**src/rtl/stream_in.sv**
```systemverilog
// stream_in: packs eight 16-bit words into one 128-bit block, word 0 in dout[15:0].
// Latency: dout/tout update and vout pulses in the cycle after the edge that accepts word 7.
// Backpressure: none; a word is taken on every cycle vin is high, sustaining one word per cycle.
module stream_in #(
    parameter int TIMEOUT = 255
) (
    input  logic         clk,
    input  logic         rst,
    input  logic         vin,
    input  logic         sin,
    input  logic         tin,
    input  logic [15:0]  din,
    output logic         vout,
    output logic         tout,
    output logic [127:0] dout,
    output logic         err
);
    // Idle counter only needs to reach TIMEOUT; a zero TIMEOUT keeps it pinned at 0.
    localparam int            IW       = (TIMEOUT < 2) ? 1 : $clog2(TIMEOUT + 1);
    localparam logic [IW-1:0] IDLE_MAX = IW'(TIMEOUT);
    localparam bit            TMO_EN   = (TIMEOUT != 0);

    logic [2:0]       cnt_q;
    logic [2:0]       cnt_d;
    logic [IW-1:0]    idle_q;
    logic [IW-1:0]    idle_d;
    logic [7:0][15:0] asm_q;
    logic             typ_q;

    logic             tmo;
    logic             restart;
    logic             take_first;
    logic             done;
    logic [7:0][15:0] blk;

    // Classify the current cycle: timeout, forced restart, word 0, or block completion.
    always_comb begin
        tmo        = TMO_EN && (cnt_q != 3'd0) && (idle_q == IDLE_MAX);
        restart    = vin && sin && (cnt_q != 3'd0);
        // A word arriving alongside a timeout or restart opens the next block.
        take_first = vin && ((cnt_q == 3'd0) || restart || tmo);
        done       = vin && !sin && (cnt_q == 3'd7) && !tmo;
    end

    // Next word index and idle count.
    always_comb begin
        cnt_d  = cnt_q;
        idle_d = idle_q;
        if (take_first) begin
            cnt_d = 3'd1;
        end else if (vin) begin
            cnt_d = cnt_q + 3'd1;          // wraps 7 -> 0 on completion
        end else if (tmo) begin
            cnt_d = 3'd0;
        end

        if (vin || (cnt_q == 3'd0)) begin
            idle_d = '0;
        end else if (idle_q != IDLE_MAX) begin
            idle_d = idle_q + 1'b1;
        end
    end

    // Completed block: the seven stored words plus the word arriving now as word 7.
    always_comb begin
        blk    = asm_q;
        blk[7] = din;
    end

    // Assembly state: word index, idle count, partial block and its captured type.
    always_ff @(posedge clk or negedge rst) begin
        if (!rst) begin
            cnt_q  <= 3'd0;
            idle_q <= '0;
            asm_q  <= '0;
            typ_q  <= 1'b0;
        end else begin
            cnt_q  <= cnt_d;
            idle_q <= idle_d;
            if (take_first) begin
                asm_q[0] <= din;
                typ_q    <= tin;
            end else if (vin) begin
                asm_q[cnt_q] <= din;
            end
        end
    end

    // Output register: loads only on completion so discarded partials never reach dout.
    always_ff @(posedge clk or negedge rst) begin
        if (!rst) begin
            vout <= 1'b0;
            err  <= 1'b0;
            tout <= 1'b0;
            dout <= '0;
        end else begin
            vout <= done;
            err  <= restart || tmo;
            if (done) begin
                dout <= blk;
                tout <= typ_q;
            end
        end
    end

endmodule
```
**config.mk**
```make
export PLATFORM = asap7
export DESIGN_NAME = stream_in
export DESIGN_NICKNAME = d
export VERILOG_FILES = /design/src/rtl/stream_in.sv
export SDC_FILE = /design/constraint.sdc
export NUM_CORES = 1
export LEC_CHECK = 0
export BUFFER_PORTS_ARGS = -buffer_cell BUFx2_ASAP7_75t_R
export CORE_MARGIN = 1.5
export CORE_UTILIZATION = 50
export CORNER = TC
export CTS_CLUSTER_SIZE = 30
export DETAILED_ROUTE_END_ITERATION = 16
export GPL_ROUTABILITY_DRIVEN = 0
export GPL_TIMING_DRIVEN = 0
export HOLD_SLACK_MARGIN = 6.0
export PLACE_DENSITY = 0.8
export REMOVE_ABC_BUFFERS = 1
export SLEW_MARGIN = 20
export SYNTH_ARGS = -nofsm -noshare
export SYNTH_HDL_FRONTEND = slang
export SYNTH_SLANG_ARGS = --single-unit
```
**constraint.sdc**
```tcl
# times in ps, capacitances in fF
create_clock -name clk -period 280 [get_ports clk]
set_input_delay 28 -clock clk [delete_from_list [all_inputs] [get_ports clk]]
set_output_delay 28 -clock clk [all_outputs]
set_load 0.5 [all_outputs]
```
Word-level counts from Yosys, hierarchy flattened
Index checks and enable logic that the tools add are counted.
{ "classes": {"eq_ne": 3, "div_mod_pow": 0, "add_sub_neg": 2, "order_cmp": 2, "muxes": 10, "bitwise": 1, "n_reduce_logical": 20, "shift": 0, "mul": 0} }
{ "op_table": {"columns": ["operator", "n"], "rows": [
  ["bitwise mux 128 bit", 1],
  ["demux 16 bit (select 3 bit)", 1],
  ["two-way mux 16 bit", 3],
  ["two-way mux 8 bit", 2],
  ["two-way mux 3 bit", 3],
  ["adder 8 x 1 -> 8 bit (second input constant)", 1],
  ["equality test 8 bit (second input constant)", 1],
  ["logical AND 1 bit", 8],
  ["!= test 8 bit (second input constant)", 1],
  ["nonzero test 3 bit", 2],
  ["logical OR 1 bit", 4],
  ["less-than comparator 3 x 4 -> 1 bit (second input constant)", 1],
  ["nonzero test 2 bit", 2],
  ["adder 3 x 1 -> 3 bit (second input constant)", 1],
  ["equality test 3 bit (second input constant)", 1],
  ["greater-or-equal comparator 3 x 1 -> 1 bit (second input constant)", 1],
  ["logical NOT 3 bit", 1],
  ["logical NOT 1 bit", 2],
  ["AND reduction 2 bit", 1],
  ["NOT 1 bit", 1]
]} }
{ "word_totals": {"output_inout_bits": 131, "register_bits": 271, "wordCells": 53, "in_bits": 21, "mem_count": 0, "romBits": 0, "ramBits": 0, "latch_bits": 0} }

Logic depth before layout (Yosys ltp)
Gate-level depths: netlist (run 1).
{ "depth": {"ltp_word": 7, "depth_mapped": 7, "depth_no_buf": 4} }

Worst setup path before layout (run 1)
OpenSTA, ideal clock, no wires.
{ "synth_path": {"kind": "register to register", "start": "reg idle_q[2]", "end": "reg dout[65]", "synth_period_minus_slack_ps": 276.9, "setup_time_ps": 24.0, "required_ps": 256.0, "setup_slack_ps": 3.1, "n_path_buf": 2, "path_stages_with_launch": 7, "t_arrival_ps": 252.9, "cell_sequence": "DFFASRHQNx1 > OR4x1 > OA21x2 > BUFx3 > BUFx3 > AND3x1 > AOI21x1"} }
{ "synth_via": {"elab_chain_cells": 4} }
{ "synth_lines": {"columns": ["item", "line_no", "source"], "rows": [
  ["from (decl)", "25", "logic [IW-1:0] idle_q;"],
  ["from (signal assigned)", "79", "idle_q <= idle_d;"],
  ["equality test 8 bit", "38", "tmo = TMO_EN && (cnt_q != 3'd0) && (idle_q == IDLE_MAX);"],
  ["logical AND 1 bit", "38", null],
  ["logical NOT 1 bit", "42", "done = vin && !sin && (cnt_q == 3'd7) && !tmo;"],
  ["logical AND 1 bit", "42", null],
  ["to (signal assigned)", "100", "dout <= blk;"],
  ["to (decl)", "15", "output logic [127:0] dout,"]
]} }
Every way passes these cells.
A chain may end at the register's enable or synchronous reset.

Worst setup path after layout (run 1)
{ "layout_path": {"start": "reg cnt_q[0]", "end": "reg asm_q[60] in the netlist's numbering"} }
{ "layout_via": {"elab_chain_cells": 7, "word_cells_on_any_way": 15, "classes_between": "order compare (2); mux (3); bitwise (1); reduce/logical (9)"} }
{ "layout_lines": {"columns": ["item", "line_no", "source"], "rows": [
  ["from (decl)", "23", "logic [2:0] cnt_q;"],
  ["from (signal assigned)", "78", "cnt_q <= cnt_d;"],
  ["parallel branches: the longest is 7 deep, another holds less-than comparator 3 x 4 -> 1 bit", null, null],
  ["to (signal, indexed assignment)", "84", "asm_q[cnt_q] <= din;"],
  ["to (decl)", "27", "logic [7:0][15:0] asm_q;"]
]} }
Parallel ways; which one is timed is not known.

==> results.py, run 1 <==
metrics = {
    "setup_path": {
        "crit_arrival_ps": 394,
        "path_max_fanout": 8,
        "crit_chain": "BUFx6f, AND3x1, OR4x2, OR4x2, AO21x2",
        "critPathMaxStageDelay_ps": 80,
        "crit_top_cell": "OR4x2",
        "end_kind": "register",
        "r2r.worst_path.cells": 5,
        "cp-start-kind": "register",
        "crit_path_top_delay_cell": "DFFASRHQNx1",
        "cp.required_ps": 377,
        "critical_path_class": "register to register",
    },
    "synthesis": {
        "yosys.area_share.simple_pct": 15.9,
        "yosysSeqAreaShare_pct": 57.2,
        "synth-xor-area-share_pct": 0.0949,
        "syn_area_per_cell_um2": 0.150,
        "ys_types": 32,
        "synth_fa_ha_area_share_pct": 0,
        "syn_inst": 1125,
        "synth_comb_area_leader": "compound AO/OA/AOI/OAI gates",
        "syn_area_um2": 169,
        "ys_ff_latch": 255,
        "synth_compound_area_share_pct": 16.3,
        "synth_warnings": 1,
    },
    "die": {
        "fp-row-count": 67,
        "dieHeight_um": 21.4,
        "start_util_pct": 50.9,
        "core_area_um2": 332,
        "die-area_um2": 457,
        "die_x_um": 21.4,
        "ios": 152,
    },
    "place": {
        "portBuffers": 151,
        "dp_hpwl_mm": 2.59,
        "dpl_cell_area_um2": 195,
    },
    "layout": {
        "seq_area_um2": 96.7,
        "nNetsFinal": 1703,
        "design_area_um2": 224,
        "syn_to_final_growth_pct": 32.3,
        "diodes": 0,
        "drive_gt1_share_pct": 29.4,
        "final_cell_mix": "DFFASRHQNx1, TIEHIx1, INVx1, BUFx2, AND3x1",
        "multi_input_area_um2": 57.2,
        "nFillCells": 1581,
        "utilization_pct": 67.3,
    },
    "timing": {
        "skew_ps": 9.39,
        "finalHoldViolations": 0,
        "layout_setup_ws_ps": -17.9,
        "layout_worst_path_cycle_share_pct": 106,
        "setup_violations": 141,
        "max_clock_freq_mhz": 3360,
        "tns_ps": -1100,
        "slew_viol_final": 0,
        "rsz0062_at_grt": "true",
        "fin_crit_ps": 298,
        "hold_slack_ps": 11.7,
        "slew_headroom_pct": 49.7,
        "tightestPinTransition_ps": 161,
    },
    "global_route": {
        "grt_pass1_wl_mm": 6.68,
        "grtUsageTotal_pct": 11.5,
        "grt_pass1_vias": 11600,
        "grt_max_degree": 80,
        "grt.overflow.total": 0,
    },
    "run_status": {
        "violations": "negative setup slack",
        "run_status": "finished, violations left",
    },
    "drt": {
        "ant_nets": 0,
        "wl_per_cell_um": 2.49,
        "drtIter0Drc": 415,
        "post-route-drc-count": 0,
        "via_per_inst": 7.15,
        "drt_first_pass_iters": 4,
        "vias": 13100,
        "wl_mm": 4.58,
    },
    "pwr": {
        "p_leak_nw": 194,
        "ir_drop_v": 0.00419,
        "finalPower_mw": 3.25,
        "powerDensity_nw_per_um2": 14500,
    },
    "clock_tree": {
        "clock_latency_ps": 106,
        "cts_max_level": 1,
        "clock-sinks": 255,
        "cts_tree": "done",
        "numCtsBuffers": 30,
        "clkTransAtPathRegs_ps": 17,
        "root_buffer": "BUFx4",
        "clk_path_buf_depth": 3,
    },
    "min_path": {
        "whs_path_depth": 5,
        "min_path_type": "input pin to register",
    },
    "job": {
        "drv_cap": 0,
    },
}
-- critical path: cells and delay by family (launching register included) --
| family | cells | cell delay [ps] |
|---|---|---|
| simple gates | 3 | 138 |
| flops | 1 | 80 |
| compound gates | 1 | 33 |
| buf+inv | 1 | 32 |
-- worst paths after layout --
check,startpoint,endpoint,slack (ps)
max in group asynchronous,rst,dout[63]$_DFFE_PN0P_,90
worst max-delay path,cnt_q[0]$_DFFE_PN0P_,asm_q[60]$_DFFE_PN0P_,-18
worst min register to register,asm_q[105]$_DFFE_PN0P_,asm_q[105]$_DFFE_PN0P_,56
worst max register to register,cnt_q[0]$_DFFE_PN0P_,asm_q[60]$_DFFE_PN0P_,-18
min in group asynchronous,rst,dout[102]$_DFFE_PN0P_,22
worst min-delay path,din[4],asm_q[84]$_DFFE_PN0P_,12
-- logic make-up after synthesis --
kind of cell / count (synthesis)
AOI/OAI and AO/OA: 261
xor gates and xnor gates: 1
buffers and inverters: 323
DFF: 255
other: 1
and+or+nand+nor: 284
-- cell type report --
class	instances	share of cell area [%]
Clock inverter	1	0.0456
Timing Repair Buffer	344	16.0
Tap cell	134	1.75
Clock buffer	52	3.66
Tie cell	255	4.99
Inverter	240	4.74
Sequential cell	255	43.2
Multi-Input combinational cell	556	25.6
-- cells in the mapped netlist --
library cell  count  share of area, %
DFFASRHQNx1     255                57
INVx1           239               6.2
AND3x1          149               7.7
AOI21x1         124               8.6
AO21x1           68               3.5
OA21x2           49               3.0
BUFx2            40               1.7
OR4x1            36               2.2
AND4x1           34               2.1
BUFx3            33               1.7
OR3x1            20               1.0
AND5x1           17               1.2
AO21x2            8              0.48
OAI21x1           7              0.48
AND2x2            6              0.31
BUFx6f            6              0.52
NAND2x1           5              0.26
NOR2x1            5              0.26
BUFx4f            4              0.28
OA211x2           4              0.28
NAND2x2           2              0.17
NAND3x1           2              0.19
NOR2x2            2              0.17
OR2x2             2              0.10
AND4x2            1             0.069
AO32x1            1             0.069
INVx2             1             0.034
NOR3x1            1             0.095
OR4x2             1             0.069
OR5x1             1             0.069
TIEHIx1           1             0.026
XOR2x2            1             0.095
-- routing by layer --
layer | global-route usage, % | up-vias | routed length, µm
M7 | 0 | - | 0
M6 | 0 | 0 | 0
M5 | 2.61 | 2 | 176
M4 | 3.32 | 191 | 633
M3 | 25.0 | 1209 | 2370
M2 | 25.0 | 7151 | 1390
M1 | - | 4586 | -
-- through the flow --
| step | setup slack [ps] | instances |
|---|---|---|
| 6_report | -17.9 | 1837 |
| 5_1_grt | -20.2 | 1837 |
| 4_1_cts | -19.1 | 1809 |
| 3_5_place_dp | -226 | 1610 |
| 3_3_place_gp | -1037 | 1581 |
| 2_1_floorplan | -691 | 1296 |
-- timing repair --
action / CTS / global route
pin swaps: 31 / 37
endpoints found under the hold margin: 336 / 2
hold buffers: 62 / 1
setup buffers: 69 / 19
gates cloned: 17 / 10
setup endpoints to repair: 253 / 229
-- where the power goes --
part           leakage (nW)  switching, mW  total (mW)  internal [mW]
Sequential             46.5          0.195        1.57           1.38
Combinational           137          0.353       0.740          0.387
Clock                  11.1          0.383       0.934          0.550
Total                   194          0.932        3.25           2.31
-- sequential cells by signal, summed over array words and instances, names as in the netlist --
signal	count
asm_q	112
cnt_q	3
dout	128
err	1
idle_q	8
tout	1
typ_q	1
vout	1
Note: power is estimated with default switching activity, not from simulation.
==> run 2, diff against run 1 <==
--- a/config.mk
+++ b/config.mk
@@ -16,3 +16,3 @@
 export HOLD_SLACK_MARGIN = 6.0
-export PLACE_DENSITY = 0.8
+export PLACE_DENSITY = 0.78
 export REMOVE_ABC_BUFFERS = 1
==> constraint.sdc (replaced) <==
# times in ps, capacitances in fF
create_clock -name clk -period 320 [get_ports clk]
set_input_delay 64 -clock clk [delete_from_list [all_inputs] [get_ports clk]]
set_output_delay 64 -clock clk [all_outputs]
set_load 0.5 [all_outputs]
==> run 2 against run 1 <==
The flow now finishes without violations. Register-to-register slack gained 19 ps. Die area is the same. Final cell count shrank 7.8%. Via count shrank 9.2%. Combinational power shrank 20%. Clock-buffer cell count shrank 3. Core utilization shrank 5.2 points. Largest cell class unchanged.
==> results.py, run 2 (same netlist as run 1, synthesis figures left out) <==
metrics = {
    "timing": {
        "layout_setup_ws_ps": 1.05,
        "tightestPinTransition_ps": 183,
        "slew_viol_final": 0,
        "max_clock_freq_mhz": 3140,
        "fin_crit_ps": 319,
        "setup_violations": 0,
        "hold_slack_ps": 11.6,
        "rsz0062_at_grt": "false",
        "finalHoldViolations": 0,
        "layout_worst_path_cycle_share_pct": 99.7,
        "slew_headroom_pct": 42.9,
        "skew_ps": 7.44,
        "tns_ps": 0,
    },
    "place": {
        "dp_hpwl_mm": 2.58,
        "portBuffers": 151,
        "post-place-ws_ps": -176,
        "dpl_cell_area_um2": 195,
    },
    "setup_path": {
        "path_max_fanout": 26,
        "cp-start-kind": "register",
        "end_kind": "register",
        "crit_arrival_ps": 397,
        "critical_path_class": "register to register",
        "r2r_start": "idle_q[6]$_DFFE_PN0P_",
        "critPathLaunch": "idle_q[6]$_DFFE_PN0P_",
        "cp.required_ps": 398,
    },
    "layout": {
        "seq_area_um2": 96.7,
        "syn_to_final_growth_pct": 22.1,
        "reg_top3": "dout x128, asm_q x112, idle_q x8",
        "final_cell_mix": "DFFASRHQNx1, TIEHIx1, INVx1, BUFx2, AND3x1",
        "nFillCells": 1715,
        "nNetsFinal": 1563,
        "diodes": 0,
        "top_register": "dout",
        "utilization_pct": 62.1,
        "drive_gt1_share_pct": 22.6,
        "multi_input_area_um2": 55.9,
        "largest_register_ffs": 128,
        "design_area_um2": 206,
    },
    "min_path": {
        "hold_start": "sin",
        "min_path_type": "input pin to register",
    },
    "drt": {
        "via_per_inst": 7.04,
        "vias": 11900,
        "drt_first_pass_iters": 4,
        "wl_mm": 3.91,
        "wl_per_cell_um": 2.31,
        "post-route-drc-count": 0,
        "ant_nets": 0,
        "drtIter0Drc": 360,
    },
    "clock_tree": {
        "clkTransAtPathRegs_ps": 17,
        "clk_path_buf_depth": 3,
        "clock_latency_ps": 101,
        "cts_tree": "done",
        "clock-sinks": 255,
        "cts_max_level": 1,
        "root_buffer": "BUFx4",
        "numCtsBuffers": 30,
    },
    "global_route": {
        "grt.overflow.total": 0,
        "grt_pass1_vias": 10700,
        "grtUsageTotal_pct": 10.0,
        "grt_pass1_wl_mm": 5.94,
        "grt_max_degree": 70,
    },
    "die": {
        "core_area_um2": 332,
        "die_x_um": 21.4,
        "dieHeight_um": 21.4,
        "start_util_pct": 50.9,
        "ios": 152,
        "fp-row-count": 67,
        "die-area_um2": 457,
    },
    "pwr": {
        "ir_drop_v": 0.00369,
        "p_leak_nw": 162,
        "powerDensity_nw_per_um2": 13200,
    },
    "job": {
        "drv_cap": 0,
    },
    "run_status": {
        "run_status": "finished clean",
    },
}
run 2: cell types whose count changed in the layout (fill, tap and decap cells not counted), sizes merged:
cell,before,now
AND4,37,36
AND5,18,17
BUF,396,260
INV,241,240
NAND2,9,8
NOR3,2,1
OA21,49,50
OR3,23,20
OR4,38,37
run 2: what timing repair did:
item,in CTS,in global routing
setup buffers,25,1
gates cloned,4,1
pin swaps,8,11
hold buffers,7,0
hold endpoints to repair,71,0
setup endpoints to repair,243,75
run 2: where the power goes:
part	switching [mW]	leakage, nW	internal, mW
clock	0.319	9.94	0.436
combinational	0.284	106	0.305
sequential	0.169	46.5	1.21
total	0.772	162	1.95
run 2: path summary, 6_finish.rpt:
check | endpoint | slack (ps) | depth (start not counted)
max | asm_q[69]$_DFFE_PN0P_ | 1 | 7
min in group asynchronous | dout[117]$_DFFE_PN0P_ | 12 | 4
min | err$_DFF_PN0_ | 12 | 3
max reg2reg | asm_q[69]$_DFFE_PN0P_ | 1 | 7
max in group asynchronous | dout[59]$_DFFE_PN0P_ | 188 | 5
min reg2reg | asm_q[105]$_DFFE_PN0P_ | 56 | 1
run 2: layout make-up:
type                       instances  share of cell area, %
clock buffer                      49                   3.63
inverter                         240                   5.11
multi-input combinational        549                   27.1
sequential                       255                   46.8
tap                              134                   1.89
tie                              255                   5.40
timing repair buffer             211                   10.0
run 2: routing by layer:
metal	GRT usage (%)	vias to the layer above	wire length, µm
M1	-	4286	-
M2	22.5	6662	1310
M3	21.6	842	2020
M4	2.69	136	452
M5	2.03	0	127
M6	0	0	0
M7	0	-	0
run 2: through the flow:
stage | cells | power (mW)
2_1_floorplan | 1296 | 1.74
3_3_place_gp | 1581 | 1.95
3_5_place_dp | 1609 | 1.97
4_1_cts | 1692 | 2.73
5_1_grt | 1693 | 2.81
6_report | 1693 | 2.72
run 2: critical path, stage by stage (launching register included):
cell and delay (ps):
DFFASRHQNx1 64, OR4x1 51, OA21x2 34, BUFx16f 26, BUFx16f 25, BUFx16f 27, NAND2x2 31, AO21x1 25
